[config.mk]
export PLATFORM = asap7
export DESIGN_NAME = huffman_decoder
export DESIGN_NICKNAME = d
export VERILOG_FILES = /design/src/rtl/huffman_decoder_pkg.sv /design/src/rtl/huffman_decoder_match.sv /design/src/rtl/huffman_decoder.sv
export SDC_FILE = /design/constraint.sdc
export NUM_CORES = 1
export LEC_CHECK = 0
export BUFFER_PORTS_ARGS = -buffer_cell BUFx2_ASAP7_75t_R
export CAP_MARGIN = 40
export CORE_MARGIN = 2
export CORE_UTILIZATION = 62
export CORNER = WC
export CTS_CLUSTER_DIAMETER = 15
export DETAILED_ROUTE_END_ITERATION = 10
export GPL_TIMING_DRIVEN = 0
export PLACE_DENSITY = 0.88
export SETUP_SLACK_MARGIN = 50.0
export SYNTH_ARGS = -nofsm -noshare
export SYNTH_HDL_FRONTEND = slang
export SYNTH_SLANG_ARGS = --single-unit
[constraint.sdc]
# times in ps, capacitances in fF
create_clock -name clk -period 1471 [get_ports clk]
set_input_delay 73.55 -clock clk [delete_from_list [all_inputs] [get_ports clk]]
set_output_delay 73.55 -clock clk [all_outputs]
set_load 1 [all_outputs]
[src/rtl/huffman_decoder_pkg.sv]
// Shared definitions for the Huffman decoder: FSM encoding, table geometry
// and the mask helper functions used when a code table is loaded.
package huffman_pkg;

    // Decoder states: no table yet, decoding, or halted on a fault
    typedef enum logic [1:0] {
        ST_IDLE   = 2'd0,
        ST_DECODE = 2'd1,
        ST_ERROR  = 2'd2
    } state_e;

    localparam int NSYM   = 6;   // number of table entries / symbols
    localparam int CODE_W = 8;   // codeword and mask width
    localparam int LEN_W  = 4;   // width of a code length (popcount of a mask)
    localparam int IDX_W  = 3;   // symbol index 1..6

    // Number of ones in an 8-bit mask, i.e. the code length it describes
    function automatic logic [LEN_W-1:0] popcount8(input logic [CODE_W-1:0] v);
        logic [LEN_W-1:0] c;
        c = 4'd0;
        for (int k = 0; k < CODE_W; k++) begin
            c = c + {3'b000, v[k]};
        end
        return c;
    endfunction

    // A usable mask is nonzero, a run of low-order ones, and not longer
    // than the shift register can hold
    function automatic logic mask_ok(input logic [CODE_W-1:0] m,
                                     input logic [LEN_W-1:0]  max_len);
        return (m != 8'h00) &&
               ((m & (m + 8'h01)) == 8'h00) &&
               (popcount8(m) <= max_len);
    endfunction

endpackage

[src/rtl/huffman_decoder_match.sv]
// Combinational codeword matcher: compares the candidate shift value and
// length against all six table entries; the lowest-numbered hit wins.
module huffman_match
    import huffman_pkg::*;
(
    input  logic [CODE_W-1:0]           nshift_i,
    input  logic [LEN_W-1:0]            nlen_i,
    input  logic [NSYM-1:0][CODE_W-1:0] hc_i,
    input  logic [NSYM-1:0][CODE_W-1:0] m_i,
    output logic                        hit_o,
    output logic [IDX_W-1:0]            idx_o
);

    logic [NSYM-1:0] match_s;

    // Per-entry match: length equal to the mask popcount and masked bits equal
    always_comb begin
        match_s = '0;
        for (int k = 0; k < NSYM; k++) begin
            match_s[k] = (nlen_i == popcount8(m_i[k])) &&
                         ((nshift_i & m_i[k]) == hc_i[k]);
        end
    end

    // Priority pick: scan from the highest entry down so the lowest survives
    always_comb begin
        hit_o = |match_s;
        idx_o = 3'd0;
        for (int k = NSYM - 1; k >= 0; k--) begin
            idx_o = match_s[k] ? IDX_W'(k + 1) : idx_o;
        end
    end

endmodule

[src/rtl/huffman_decoder.sv]
// Huffman decoder top: loads a six-entry code table, shifts in a serial
// MSB-first bitstream and emits one symbol (1..6) per complete codeword on a
// registered valid/ready output.
// Optional per-symbol decode counters are built when HUFFDEC_CNT_EN is defined;
// otherwise dec_cnt1..dec_cnt6 are constant zero.
module huffman_decoder
    import huffman_pkg::*;
#(
    parameter int MAX_LEN = 8,
    parameter int SYM_W   = 8
) (
    input  logic             clk,
    input  logic             reset,
    input  logic             code_valid,
    input  logic [7:0]       HC1,
    input  logic [7:0]       HC2,
    input  logic [7:0]       HC3,
    input  logic [7:0]       HC4,
    input  logic [7:0]       HC5,
    input  logic [7:0]       HC6,
    input  logic [7:0]       M1,
    input  logic [7:0]       M2,
    input  logic [7:0]       M3,
    input  logic [7:0]       M4,
    input  logic [7:0]       M5,
    input  logic [7:0]       M6,
    input  logic             bit_valid,
    input  logic             bit_in,
    output logic             bit_ready,
    output logic             sym_valid,
    output logic [SYM_W-1:0] sym_data,
    input  logic             sym_ready,
    output logic             dec_err,
    output logic [7:0]       dec_cnt1,
    output logic [7:0]       dec_cnt2,
    output logic [7:0]       dec_cnt3,
    output logic [7:0]       dec_cnt4,
    output logic [7:0]       dec_cnt5,
    output logic [7:0]       dec_cnt6
);

    localparam logic [LEN_W-1:0] MAX_LEN_C = LEN_W'(MAX_LEN);

    logic [NSYM-1:0][CODE_W-1:0] hc_in_s;
    logic [NSYM-1:0][CODE_W-1:0] m_in_s;

    state_e                      state_q,     state_d;
    logic [MAX_LEN-1:0]          shift_q,     shift_d;
    logic [LEN_W-1:0]            len_q,       len_d;
    logic [NSYM-1:0][CODE_W-1:0] hc_q,        hc_d;
    logic [NSYM-1:0][CODE_W-1:0] m_q,         m_d;
    logic                        sym_valid_q, sym_valid_d;
    logic [SYM_W-1:0]            sym_data_q,  sym_data_d;
    logic                        dec_err_q,   dec_err_d;

    logic [MAX_LEN-1:0]          nshift_s;
    logic [LEN_W-1:0]            nlen_s;
    logic                        table_ok_s;
    logic                        bit_ready_s;
    logic                        bit_acc_s;
    logic                        hit_s;
    logic [IDX_W-1:0]            idx_s;

    assign hc_in_s = {HC6, HC5, HC4, HC3, HC2, HC1};
    assign m_in_s  = {M6, M5, M4, M3, M2, M1};

    // Candidate register contents if the offered bit is taken this cycle
    assign nshift_s = (shift_q << 1) | MAX_LEN'(bit_in);
    assign nlen_s   = len_q + 4'd1;

    // A load only leads to DECODE when every incoming mask is usable
    always_comb begin
        table_ok_s = 1'b1;
        for (int k = 0; k < NSYM; k++) begin
            table_ok_s = table_ok_s & mask_ok(m_in_s[k], MAX_LEN_C);
        end
    end

    // Accept bits only while decoding with room in the output slot; a
    // table load in the same cycle takes priority over the bit
    assign bit_ready_s = (state_q == ST_DECODE) &&
                         (!sym_valid_q || sym_ready) && !code_valid;
    assign bit_acc_s   = bit_valid && bit_ready_s;

    huffman_match u_match (
        .nshift_i (CODE_W'(nshift_s)),
        .nlen_i   (nlen_s),
        .hc_i     (hc_q),
        .m_i      (m_q),
        .hit_o    (hit_s),
        .idx_o    (idx_s)
    );

    // Next-state logic: table load, output pop, bit shift, match and overflow
    always_comb begin
        state_d     = state_q;
        shift_d     = shift_q;
        len_d       = len_q;
        hc_d        = hc_q;
        m_d         = m_q;
        sym_valid_d = sym_valid_q;
        sym_data_d  = sym_data_q;
        dec_err_d   = dec_err_q;

        if (code_valid) begin
            hc_d        = hc_in_s;
            m_d         = m_in_s;
            shift_d     = '0;
            len_d       = 4'd0;
            sym_valid_d = 1'b0;
            dec_err_d   = !table_ok_s;
            state_d     = table_ok_s ? ST_DECODE : ST_ERROR;
        end else begin
            sym_valid_d = (sym_valid_q && sym_ready) ? 1'b0 : sym_valid_q;
            if (bit_acc_s) begin
                if (hit_s) begin
                    sym_valid_d = 1'b1;
                    sym_data_d  = SYM_W'(idx_s);
                    shift_d     = '0;
                    len_d       = 4'd0;
                end else if (nlen_s < MAX_LEN_C) begin
                    shift_d = nshift_s;
                    len_d   = nlen_s;
                end else begin
                    state_d   = ST_ERROR;
                    dec_err_d = 1'b1;
                    shift_d   = '0;
                    len_d     = 4'd0;
                end
            end else begin
                state_d = state_q;
            end
        end
    end

    // State, table and output registers
    always_ff @(posedge clk or negedge reset) begin
        if (!reset) begin
            state_q     <= ST_IDLE;
            shift_q     <= '0;
            len_q       <= 4'd0;
            hc_q        <= '0;
            m_q         <= '0;
            sym_valid_q <= 1'b0;
            sym_data_q  <= '0;
            dec_err_q   <= 1'b0;
        end else begin
            state_q     <= state_d;
            shift_q     <= shift_d;
            len_q       <= len_d;
            hc_q        <= hc_d;
            m_q         <= m_d;
            sym_valid_q <= sym_valid_d;
            sym_data_q  <= sym_data_d;
            dec_err_q   <= dec_err_d;
        end
    end

    assign bit_ready = bit_ready_s;
    assign sym_valid = sym_valid_q;
    assign sym_data  = sym_data_q;
    assign dec_err   = dec_err_q;

`ifdef HUFFDEC_CNT_EN
    logic [NSYM-1:0][7:0] cnt_q, cnt_d;
    logic                 sym_load_s;

    assign sym_load_s = bit_acc_s && hit_s;

    // Saturating tally of each symbol as it enters the output register
    always_comb begin
        cnt_d = cnt_q;
        if (code_valid) begin
            cnt_d = '0;
        end else if (sym_load_s) begin
            for (int k = 0; k < NSYM; k++) begin
                cnt_d[k] = ((idx_s == IDX_W'(k + 1)) && (cnt_q[k] != 8'hFF)) ?
                           cnt_q[k] + 8'd1 : cnt_q[k];
            end
        end else begin
            cnt_d = cnt_q;
        end
    end

    // Counter registers
    always_ff @(posedge clk or negedge reset) begin
        if (!reset) begin
            cnt_q <= '0;
        end else begin
            cnt_q <= cnt_d;
        end
    end

    assign dec_cnt1 = cnt_q[0];
    assign dec_cnt2 = cnt_q[1];
    assign dec_cnt3 = cnt_q[2];
    assign dec_cnt4 = cnt_q[3];
    assign dec_cnt5 = cnt_q[4];
    assign dec_cnt6 = cnt_q[5];
`else
    assign dec_cnt1 = 8'h00;
    assign dec_cnt2 = 8'h00;
    assign dec_cnt3 = 8'h00;
    assign dec_cnt4 = 8'h00;
    assign dec_cnt5 = 8'h00;
    assign dec_cnt6 = 8'h00;
`endif

endmodule
== Word level (Yosys, flattened, before mapping) ==
Cells that the tools add are included.
Operators by class
  order comparisons: 7
  equal/unequal tests: 15
  reductions and logical operators: 42
  add/subtract/negate cells: 91
  bitwise gates (word level): 19
  mux-type cells: 27
Operators by type and width (count)
  4-bit by 1-bit adder with 4-bit output: 60
  8-bit bitwise AND: 12
  8-bit by 1-bit adder with 8-bit output (second input constant): 6
  8-bit == test: 6
  8-bit logical NOT: 6
  8-bit nonzero test: 6
  7-bit two-way mux: 4
  1-bit by 1-bit adder with 2-bit output: 12
  3-bit by 1-bit adder with 4-bit output: 6
  4-bit == test: 6
  4-bit less-or-equal comparator (second input constant): 6
  1-bit logical AND: 22
  2-bit by 1-bit adder with 3-bit output: 6
  3-bit two-way mux: 6
  4-bit two-way mux: 4
  2-bit two-way mux: 5
  1-bit two-way mux: 8
  8-bit by 1-bit OR with 8-bit output: 1
  3-bit AND reduction: 2
  6-bit OR reduction: 1
  1-bit bitwise AND: 5
  4-bit by 1-bit adder with 4-bit output (second input constant): 1
  4-bit < comparator (second input constant): 1
  2-bit != test (second input constant): 2
  other kinds (5): 7
Word-level totals
  input port bits: 102
  word-level logic and storage cells: 219
  flip-flop bits (word level): 114
  output and inout port bits: 59

== Logic depth before layout (Yosys ltp) ==
Gate-level depths: netlist of the first run.
  word-level depth: 16
  gate-level depth with buffers: 17
  mapped depth without buffers: 16

== By module ==
Synthesis of the first run repeated with hierarchy kept, for this count alone.
Unflattened totals
  cell total of the unflattened synthesis: 889
  area, all modules: 112.179 µm²
By module, submodules not included
  huffman_decoder: times used 1, cells an instance 591, area an instance 78.892 µm²
  huffman_match: times used 1, cells an instance 298, area an instance 33.286 µm²

== Least setup slack after synthesis of the first run ==
No wires, ideal clock.
  path kind: reg-to-reg
  from: register m_q[17] in the netlist's numbering
  to: register state_q[0]
  setup time: 34.1 ps
  cell stages (with the launch flop): 15
  path slack: 476.3 ps
  clock period less this slack: 994.7 ps
  arrival: 960.5 ps
  cells stage by stage: DFFASRHQNx1 -> FAx1 -> XNOR2x2 -> FAx1 -> INVx1 -> FAx1 -> XNOR2x2 -> AO21x1 -> OR4x1 -> OR5x1 -> AND2x4 -> AND4x2 -> BUFx6f -> NAND2x1 -> AO21x2
On the way
  longest elaborated chain between the ends: 12
  elaborated cells on any way between the ends: 14
RTL lines
  start, declared: RTL line huffman_decoder.sv:51  | logic [NSYM-1:0][CODE_W-1:0] m_q, m_d;
  start signal, assigned: RTL line huffman_decoder.sv:152  | m_q <= m_d;
  1-bit by 1-bit adder with 2-bit output: RTL line huffman_decoder_pkg.sv:22  | c = c + {3'b000, v[k]};
  4-bit by 1-bit adder with 4-bit output (6 in series): RTL line huffman_decoder_pkg.sv:22
  4-bit == test: RTL line huffman_decoder_match.sv:20  | match_s[k] = (nlen_i == popcount8(m_i[k])) &&
  1-bit logical AND *: RTL line huffman_decoder_match.sv:20
  6-bit OR reduction *: RTL line huffman_decoder_match.sv:27  | hit_o = |match_s;
  2-bit != test (no line) *
  3-bit AND reduction (no line) *
  end signal, assigned: RTL line huffman_decoder.sv:148  | state_q <= state_d;
  end, declared: RTL line huffman_decoder.sv:47  | state_e state_q, state_d;
Mark *: on every way between the ends. The rest lies on a longest branch, timed or not.
A chain may end at the register's enable or synchronous reset.

== Final worst setup path of the first run ==
Ends and elaborated chain as after synthesis.

==> results of run 1 <==
==> registers in the layout (all words and copies together) (netlist names) <==
signal     count
hc_q          48
m_q           48
shift_q        7
len_q          3
sym_data       3
state_q        2
sym_valid      1
==> final cells by class <==
cell class | count | area (um^2) | share of cell area [%]
tie cells | 165 | 7.22 | 5.31
inverters | 98 | 4.33 | 3.18
clock buffers | 15 | 1.72 | 1.27
clock inverters | 1 | 0.0875 | 0.0643
well taps | 98 | 2.86 | 2.10
repair buffers | 166 | 12.6 | 9.30
plain buffers | 95 | 7.60 | 5.59
flip-flops and latches | 112 | 42.5 | 31.2
multi-input cells | 517 | 57.1 | 42.0
==> worst max-delay path: cells and delay by family, from the launching register on <==
| kind | cells | cell delay (ps) |
|---|---|---|
| buffers and inverters | 2 | 59 |
| adders and majority gates | 3 | 379 |
| and+or+nand+nor | 5 | 260 |
| DFF | 1 | 137 |
| xor gates and xnor gates | 2 | 149 |
| AOI/OAI and AO/OA | 2 | 78 |
==> power by group <==
part / leakage (nW) / internal [mW] / total [mW] / switching (mW)
Combinational: 1070 / 0.0395 / 0.0753 / 0.0347
Sequential: 260 / 0.0594 / 0.0659 / 0.00632
Clock: 30.9 / 0.0167 / 0.0393 / 0.0225
==> metrics by stage <==
step	utilization (%)	power [mW]	hold slack, ps	setup WS (ps)	area, um^2
after global placement	73.3	0.138	84.4	394	129
after global routing	77.1	0.186	0.0901	336	136
after detailed placement	73.6	0.140	85.4	390	130
after CTS	76.9	0.179	0.276	381	136
final	77.1	0.181	5.39	377	136
after floorplan	-	0.128	45.3	476	119
==> synth_stat cells, types with 13 or more instances <==
cell	count	area, um^2
OR3x1	22	1.92
BUFx2	77	5.61
FAx1	20	4.08
NOR2x1	87	7.61
XNOR2x2	55	8.82
INVx1	95	4.16
AO21x1	113	9.89
AND2x2	52	4.55
DFFASRHQNx1	112	42.5
OAI21x1	18	2.10
OR2x2	15	1.31
NAND2x1	13	1.14
==> logic make-up (layout without fill, tap and decap cells) <==
family / Yosys count / after routing / synth area share [%]
adder cells (fa/ha/maj): 20 / 20 / 3.66
AND/OR/NAND/NOR: 241 / 241 / 20.4
XOR/XNOR: 65 / 65 / 9.41
AO/OA/AOI/OAI: 191 / 191 / 17.7
buffers and inverters: 193 / 375 / 10.7
other: 2 / 165 / 0.0784
flip-flops: 112 / 112 / 38.1
==> routing by layer <==
layer | up-vias | part of all wire, %
M1 | 3117 | -
M2 | 4527 | 31
M3 | 784 | 49
M4 | 115 | 16
M5 | 0 | 3.8
M6 | 0 | 0
M7 | - | 0
==> final timing paths <==
kind / slack [ps] / end / cells past startpoint / start
min in group asynchronous: 22 / hc_q[26] / 3 / reset
setup reg to reg: 377 / state_q[0] / 14 / m_q[17]
hold / removal: 5 / m_q[41] / 2 / M6[1]
max in group asynchronous: 1330 / hc_q[14] / 4 / reset
setup / recovery: 377 / state_q[0] / 14 / m_q[17]
hold reg to reg: 84 / sym_data[1] / 1 / sym_data[1]
==> results.toml, run 1 <==
[clocking]
cts.htree.levels = 3
ctsHoldBuffers = 55
clk_latency_ps = 100
clock_path_buffers = 2
path_clk_slew_ps = 47
tritoncts = "done"
post_cts_resize_count = 0
cts_buffers = 9
post-cts-setup-buffer-count = 0
cts_root_buf = "BUFx4"
cts.sinks = 112

[grt]
grt_usage_pct = 11.2
m4_usage_pct = 4.09
grt.overflow.total = 0
grtUsagem2_pct = 24.3
use_m3_pct = 23.1
busiest_layer = "M2"
grt_pass1_vias = 7980
grt_max_degree = 43
grt_pass1_wl_um = 4270

[run_status]
status = "finished clean"

[detailed_routing]
vias = 8543
vias_per_cell = 6.74
dr.pass1.iters = 4
drt-m2-wl_um = 861
wl_m3_um = 1380
m4WireLength_um = 457
wl_um = 2810
ant_nets = 0
post_drt_wl_per_cell_um = 2.21
drcViolationCount = 0
drt-initial-drc-count = 170

[timing]
setup_tns_ps = 0
setup_viol = 0
skew_ps = 8.43
worst_pin_slew_ps = 207
fin_crit_ps = 1094
final.period_utilization_pct = 74.4
rsz0062_at_grt = "no"
hold_violations = 0
slew_viol_final = 0
fmax_ghz = 0.914
maxSlewHeadroom_pct = 35.4

[setup_path]
arrival_ps = 1166
path_max_fanout = 10
critPathMaxStageDelay_ps = 171
crit_type = "reg -> reg"
crit_chain = "FAx1 -> XNOR2x2 -> FAx1 -> INVx1 -> FAx1 -> XNOR2x2 -> AO21x1 -> OR4x1 -> OR5x1 -> AND2x4 -> AND4x2 -> BUFx6f -> NAND2x1 -> AO21x2"
cp_data_required_time_ps = 1543
crit_path_start_kind = "flop"
crit_top_cell = "FAx1"
crit_slowest_cell = "FAx1"
end_kind = "flop"

[final_layout]
layout_common_cells = "BUFx2, AO21x1, DFFASRHQNx1, TIEHIx1, INVx1"
nets = 1286
n_fill_cell = 893
n_antenna_cell = 0
stdcell_count = 1267
area.growth.synth_to_final_pct = 21.9
layout_commonest_cell = "BUFx2"
drive_above_1_share_pct = 37.6

[floorplan]
start_util_pct = 63.2
rows = 49
die_area_um2 = 303
fp.coreArea_um2 = 176
dieHeight_um = 17.4
die_width_um = 17.4
boundaryPins = 161

[flow_run]
cap_violations = 0

[logic_synthesis]
ys_ff_latch = 112
syn-instance-count = 824
yosys_warnings = 1
ys_async_sr_fraction_pct = 100
synth_ff_type = "DFFASRHQNx1"
ys_types = 49
ys_seq_area_share_pct = 38.1
syn_area_per_cell_um2 = 0.135
synthesis.area_um2 = 112

[power_and_ir_drop]
power.density_nw_per_um2 = 1330
p_leak_nw = 1360
vdd_ir_drop_max_mv = 0.606

[placement]
dp_cells = 1193
hpwl_um = 2220
place_congestion = 0.626
io_buffers = 106

[worst_hold_path]
hp-class = "in -> reg"
No activity file was read; power rests on OpenSTA's default activity.
==> run 2, diff against run 1 <==
ABC_AREA = 1   (was unset)
CORE_UTILIZATION = 59   (was 62)
PLACE_DENSITY = 0.84   (was 0.88)
clock period = 1010 ps   (was 1471 ps; I/O delays follow)
==> results.toml, run 2 <==
[power_and_ir_drop]
power.density_nw_per_um2 = 1890
vdd_ir_drop_max_mv = 1.03
p_leak_nw = 1700

[setup_path]
critPathTopFamily = "simple AND/OR/NAND/NOR gates"
crit_path_start_kind = "flop"
critPathMaxStageDelay_ps = 143
crit_buf_inv = 2
rr_endpoint = "sym_data[0]"
rr_worst_depth = 15
r2r-start = "m_q[8]"
crit_slowest_cell = "DFFASRHQNx1"
crit_cells = 15
crit_type = "reg -> reg"
end_kind = "flop"
arrival_ps = 1006
crit_chain = "FAx1 -> XNOR2x2 -> FAx1 -> INVx1 -> FAx1 -> INVx1 -> AND4x1 -> XOR2x2 -> NAND3x1 -> NOR2x1 -> NAND2x1 -> NAND3x2 -> OAI21x1 -> NOR2x1 -> NOR2x2"
crit_top_cell = "FAx1"
path_max_fanout = 5
r2r_setup_slack_ps = 81
cp_data_required_time_ps = 1086

[detailed_routing]
dr.pass1.iters = 4
ant_nets = 0
vias_per_cell = 6.57
drcViolationCount = 0
m4WireLength_um = 428
drt-initial-drc-count = 203
wl_m3_um = 1800
drt-m2-wl_um = 1110
wl_um = 3480
vias = 10700
post_drt_wl_per_cell_um = 2.14

[grt]
grt_pass1_vias = 9814
grt_pass1_wl_um = 5290
grt.overflow.total = 0
grt_usage_pct = 11.4
grt_max_degree = 44

[timing]
setup_tns_ps = 0
fin_crit_ps = 929
maxSlewHeadroom_pct = 24.2
hold_violations = 0
rsz0062_at_grt = "no"
final.period_utilization_pct = 92.0
worst_pin_slew_ps = 242
slew_viol_final = 0
setup_viol = 0
fmax_ghz = 1.08
skew_ps = 11.4
holdWs_ps = 7.93

[final_layout]
layout_common_cells = "BUFx2, NOR2x1, INVx1"
area.growth.synth_to_final_pct = 27.7
drive_above_1_share_pct = 37.1
largestRegisters = "hc_q x48, m_q x48, shift_q x7"
nets = 1635
n_antenna_cell = 0
layout_commonest_cell = "BUFx2"
stdcell_count = 1626

[floorplan]
die_area_um2 = 361
dieHeight_um = 19.0
fp.coreArea_um2 = 217
die_width_um = 19.0
boundaryPins = 161
rows = 54
start_util_pct = 61.2

[logic_synthesis]
ys_types = 49
ys_seq_area_share_pct = 32.0
synth_common_cells = "NOR2x1, INVx1, AO21x1"
syn-instance-count = 1021
synth_top_area_share_pct = 32.0
synth_ff_type = "DFFASRHQNx1"
ys_async_sr_fraction_pct = 100
syn_area_per_cell_um2 = 0.130
synth_top_cell_by_area = "DFFASRHQNx1"
synthesis.area_um2 = 133
ys_ff_latch = 112
synth.most_common_cell = "NOR2x1"
yosys_warnings = 1
synth_area_leaders = "DFFASRHQNx1, NOR2x1, AO21x1"

[worst_hold_path]
hold_end = "m_q[27]"
holdPathStages = 3
hp-start = "M4[3]"
hp-class = "in -> reg"

[placement]
io_buffers = 105
dp_cells = 1399
hpwl_um = 2550
place_congestion = 0.615

[clocking]
cts_root_buf = "BUFx4"
cts.htree.levels = 3
clock_path_buffers = 2
clk_latency_ps = 107
path_clk_slew_ps = 56
cts_buffers = 9
cts.sinks = 112
tritoncts = "done"

[flow_run]
cap_violations = 0

[run_status]
status = "finished clean"
## run 2: cell types whose count changed after synthesis, sizes merged, moves of 34 or more
cell | before | now
XOR2 | 6 | 53
AND2 | 53 | 14
NAND2 | 13 | 73
NOR2 | 89 | 189
INV | 98 | 132
XNOR2 | 59 | 24
## run 2: metrics by stage
| step | util (%) | total power, mW | area [um^2] | worst slack [ps] |
|---|---|---|---|---|
| detailed placement | 69.8 | 0.245 | 152 | 24.6 |
| CTS | 77.4 | 0.314 | 168 | 52.5 |
| global route | 78.1 | 0.331 | 170 | 46.4 |
| finish | 78.1 | 0.321 | 170 | 80.5 |
| global placement | 69.4 | 0.242 | 151 | 29.7 |
| floorplan | - | 0.225 | 140 | 93.7 |
## run 2: area by class of cell
class | instances | area [um^2]
inverters | 132 | 6.20
flip-flops and latches | 112 | 42.5
clock buffers | 10 | 1.09
well taps | 108 | 3.15
fillers | 1025 | 47.6
clock inverters | 6 | 1.57
multi-input cells | 687 | 76.9
tie cells | 165 | 7.22
plain buffers | 88 | 7.22
repair buffers | 318 | 23.9
## run 2: worst register-to-register path, stage delays in order, from the launching register on
cell and delay [ps]:
DFFASRHQNx1 143, FAx1 97, XNOR2x2 72, FAx1 95
INVx1 29, FAx1 43, INVx1 48, AND4x1 78
XOR2x2 54, NAND3x1 38, NOR2x1 31, NAND2x1 38
NAND3x2 24, OAI21x1 49, NOR2x1 44, NOR2x2 19
## run 2: worst max-delay path by stage
stage / from / end / slack [ps]
after detailed placement: m_q[33] / sym_data[0] / 25
after floorplan: m_q[17] / sym_data[0] / 94
final: m_q[8] / sym_data[0] / 81
after CTS: m_q[0] / sym_data[0] / 52
after global placement: m_q[33] / sym_data[0] / 30
after global routing: m_q[0] / sym_data[0] / 46
## run 2: logic make-up (layout without fill, tap and decap cells)
group | count (synthesis) | after routing | synth area share (%)
compound gates | 221 | 221 | 17.6
other cells | 2 | 165 | 0.0658
buf+inv | 220 | 554 | 10.1
xor+xnor | 77 | 77 | 9.34
fa+ha+maj | 20 | 20 | 3.07
flops | 112 | 112 | 32.0
simple gates | 369 | 369 | 27.9
## run 2: what timing repair did
| action | in CTS | in global routing |
|---|---|---|
| pin swaps | 3 | 4 |
| setup buffers | 3 | 16 |
| endpoints found under the setup margin | 14 | 14 |
| hold endpoints to repair | 132 | 4 |
| gates resized for setup | 0 | 0 |
| hold buffers | 188 | 4 |
## run 2: power breakdown
part | internal (mW) | leakage (nW) | total [mW] | switching [mW]
Combinational | 0.0775 | 1410 | 0.162 | 0.0832
Clock | 0.0200 | 32.8 | 0.0606 | 0.0406
Sequential | 0.0863 | 259 | 0.0978 | 0.0113
## run 2: per-layer routing
| layer | up-vias | part of all wire [%] | track usage [%] |
|---|---|---|---|
| M1 | 3970 | - | - |
| M2 | 5757 | 32 | 24.2 |
| M3 | 832 | 52 | 24.9 |
| M4 | 122 | 12 | 3.01 |
| M5 | 2 | 4.1 | 3.08 |
| M6 | 0 | 0 | 0 |
| M7 | - | 0 | 0 |
==> run 3, diff against run 2 <==
ABC_AREA = unset   (was 1)
CORE_UTILIZATION = 57   (was 59)
PLACE_DENSITY = 0.88   (was 0.84)
==> results.toml, run 3 (synthesis results as in run 1) <==
[run_status]
status = "finished clean"

[setup_path]
end_kind = "flop"
critPathTopFamily = "simple AND/OR/NAND/NOR gates"
path_max_fanout = 10
rr_endpoint = "state_q[0]"
crit_type = "reg -> reg"
r2r_setup_slack_ps = 65
crit_chain = "XOR2x2 -> FAx1 -> INVx1 -> FAx1 -> INVx1 -> FAx1 -> INVx1 -> FAx1 -> BUFx3 -> NAND2x1 -> AND4x1 -> AND3x1 -> AND4x2 -> NOR3x2 -> AND4x2 -> BUFx6f -> NAND2x2 -> AO21x2"
crit_top_cell = "FAx1"
crit_buf_inv = 5
cp_data_required_time_ps = 1086
crit_path_start_kind = "flop"
critPathMaxStageDelay_ps = 123
crit_slowest_cell = "DFFASRHQNx1"
rr_worst_depth = 18
r2r-start = "m_q[33]"
crit_cells = 18
arrival_ps = 1021

[clocking]
cts_root_buf = "BUFx4"
cts_buffers = 9
cts.sinks = 112
cts.htree.levels = 3
path_clk_slew_ps = 46
clock_path_buffers = 2
clk_latency_ps = 101
tritoncts = "done"

[floorplan]
dieHeight_um = 18.0
start_util_pct = 58.1
rows = 51
die_area_um2 = 324
fp.coreArea_um2 = 192
boundaryPins = 161
die_width_um = 18.0

[timing]
setup_viol = 0
rsz0062_at_grt = "yes"
final.period_utilization_pct = 93.5
maxSlewHeadroom_pct = 45.3
fin_crit_ps = 945
setup_tns_ps = 0
slew_viol_final = 0
fin_ws_ps = 65.2
holdWs_ps = 6.90
hold_violations = 0
fmax_ghz = 1.06
worst_pin_slew_ps = 175
skew_ps = 8.84

[detailed_routing]
vias_per_cell = 6.62
drcViolationCount = 0
vias = 9148
ant_nets = 0
drt-initial-drc-count = 229
post_drt_wl_per_cell_um = 2.15
dr.pass1.iters = 4
wl_um = 2970

[power_and_ir_drop]
power.density_nw_per_um2 = 1860
power_uw = 268
vdd_ir_drop_max_mv = 0.790
p_leak_nw = 1460

[final_layout]
layout_common_cells = "BUFx2, AO21x1, DFFASRHQNx1, TIEHIx1, INVx1"
stdcell_area_um2 = 144
stdcell_count = 1382
drive_above_1_share_pct = 43.0
largestRegisters = "hc_q x48, m_q x48, shift_q x7"
regArea_um2 = 42.5
nets = 1397
n_antenna_cell = 0
multi_input_area_um2 = 57.1
layout_commonest_cell = "BUFx2"
post-route-util_pct = 75.1
area.growth.synth_to_final_pct = 29.2
n_fill_cell = 940

[worst_hold_path]
hp-class = "in -> reg"
hp-start = "M5[4]"
holdPathStages = 3
hold_end = "m_q[36]"

[placement]
place_area_um2 = 130
pre_cts_ws_ps = -58.3
io_buffers = 106
place_congestion = 0.594
dp_cells = 1197
hpwl_um = 2230

[grt]
grt_pass1_wl_um = 4440
grt_pass1_vias = 8303
grt_max_degree = 45
grt_usage_pct = 10.8
grt.overflow.total = 0

[flow_run]
cap_violations = 0
[run 3: changes by cell type in the layout (fill, tap and decap cells not counted), sizes merged, moves of 16 or more]
cell   previous run  this run
NAND3            27         2
NOR2            189        89
OR3               6        22
XNOR2            24        59
AND2             14        53
NAND2            73        13
INV             134       102
XOR2             53         6
AOI21            33         7
OAI21            39        18
BUF             416       384
[run 3: timing repair]
item | CTS | global route
setup endpoints to repair | 16 | 9
setup buffers | 8 | 13
hold endpoints to repair | 125 | 15
pin swaps | 6 | 5
hold buffers | 133 | 15
[run 3: how the worst max path moves through the flow]
stage                             to  slack [ps]     from
after floorplan           state_q[0]          17  m_q[16]
after global placement    state_q[0]         -55  m_q[16]
after detailed placement  state_q[0]         -58  m_q[16]
after CTS                 state_q[0]          53  m_q[33]
after global routing      state_q[0]          34  m_q[33]
final                     state_q[0]          65  m_q[33]
[run 3: final cells by class]
class,instances,area share [%]
plain buffers,95,5.27
clock buffers,12,0.880
clock inverters,4,0.233
inverters,98,3.00
multi-input cells,517,39.6
flip-flops and latches,112,29.5
well taps,102,2.06
tie cells,165,5.01
repair buffers,277,14.4
[run 3: metal layers]
layer	global-route usage (%)	wire (um)
M6	0	0
M4	4.66	501
M5	3.12	121
M7	0	0
M3	21.8	1450
M2	23.3	896
[run 3: worst min-delay path: cells and delay by family]
family	cells	cell delay (ps)
AND/OR/NAND/NOR	1	31
AO/OA/AOI/OAI	1	26
buffers and inverters	1	28
[run 3: report_power, final]
part	leakage [nW]	internal, mW	switching, mW
logic	1180	0.0639	0.0541
registers	260	0.0864	0.00867
clock network	26.3	0.0190	0.0343
total	1460	0.169	0.0971
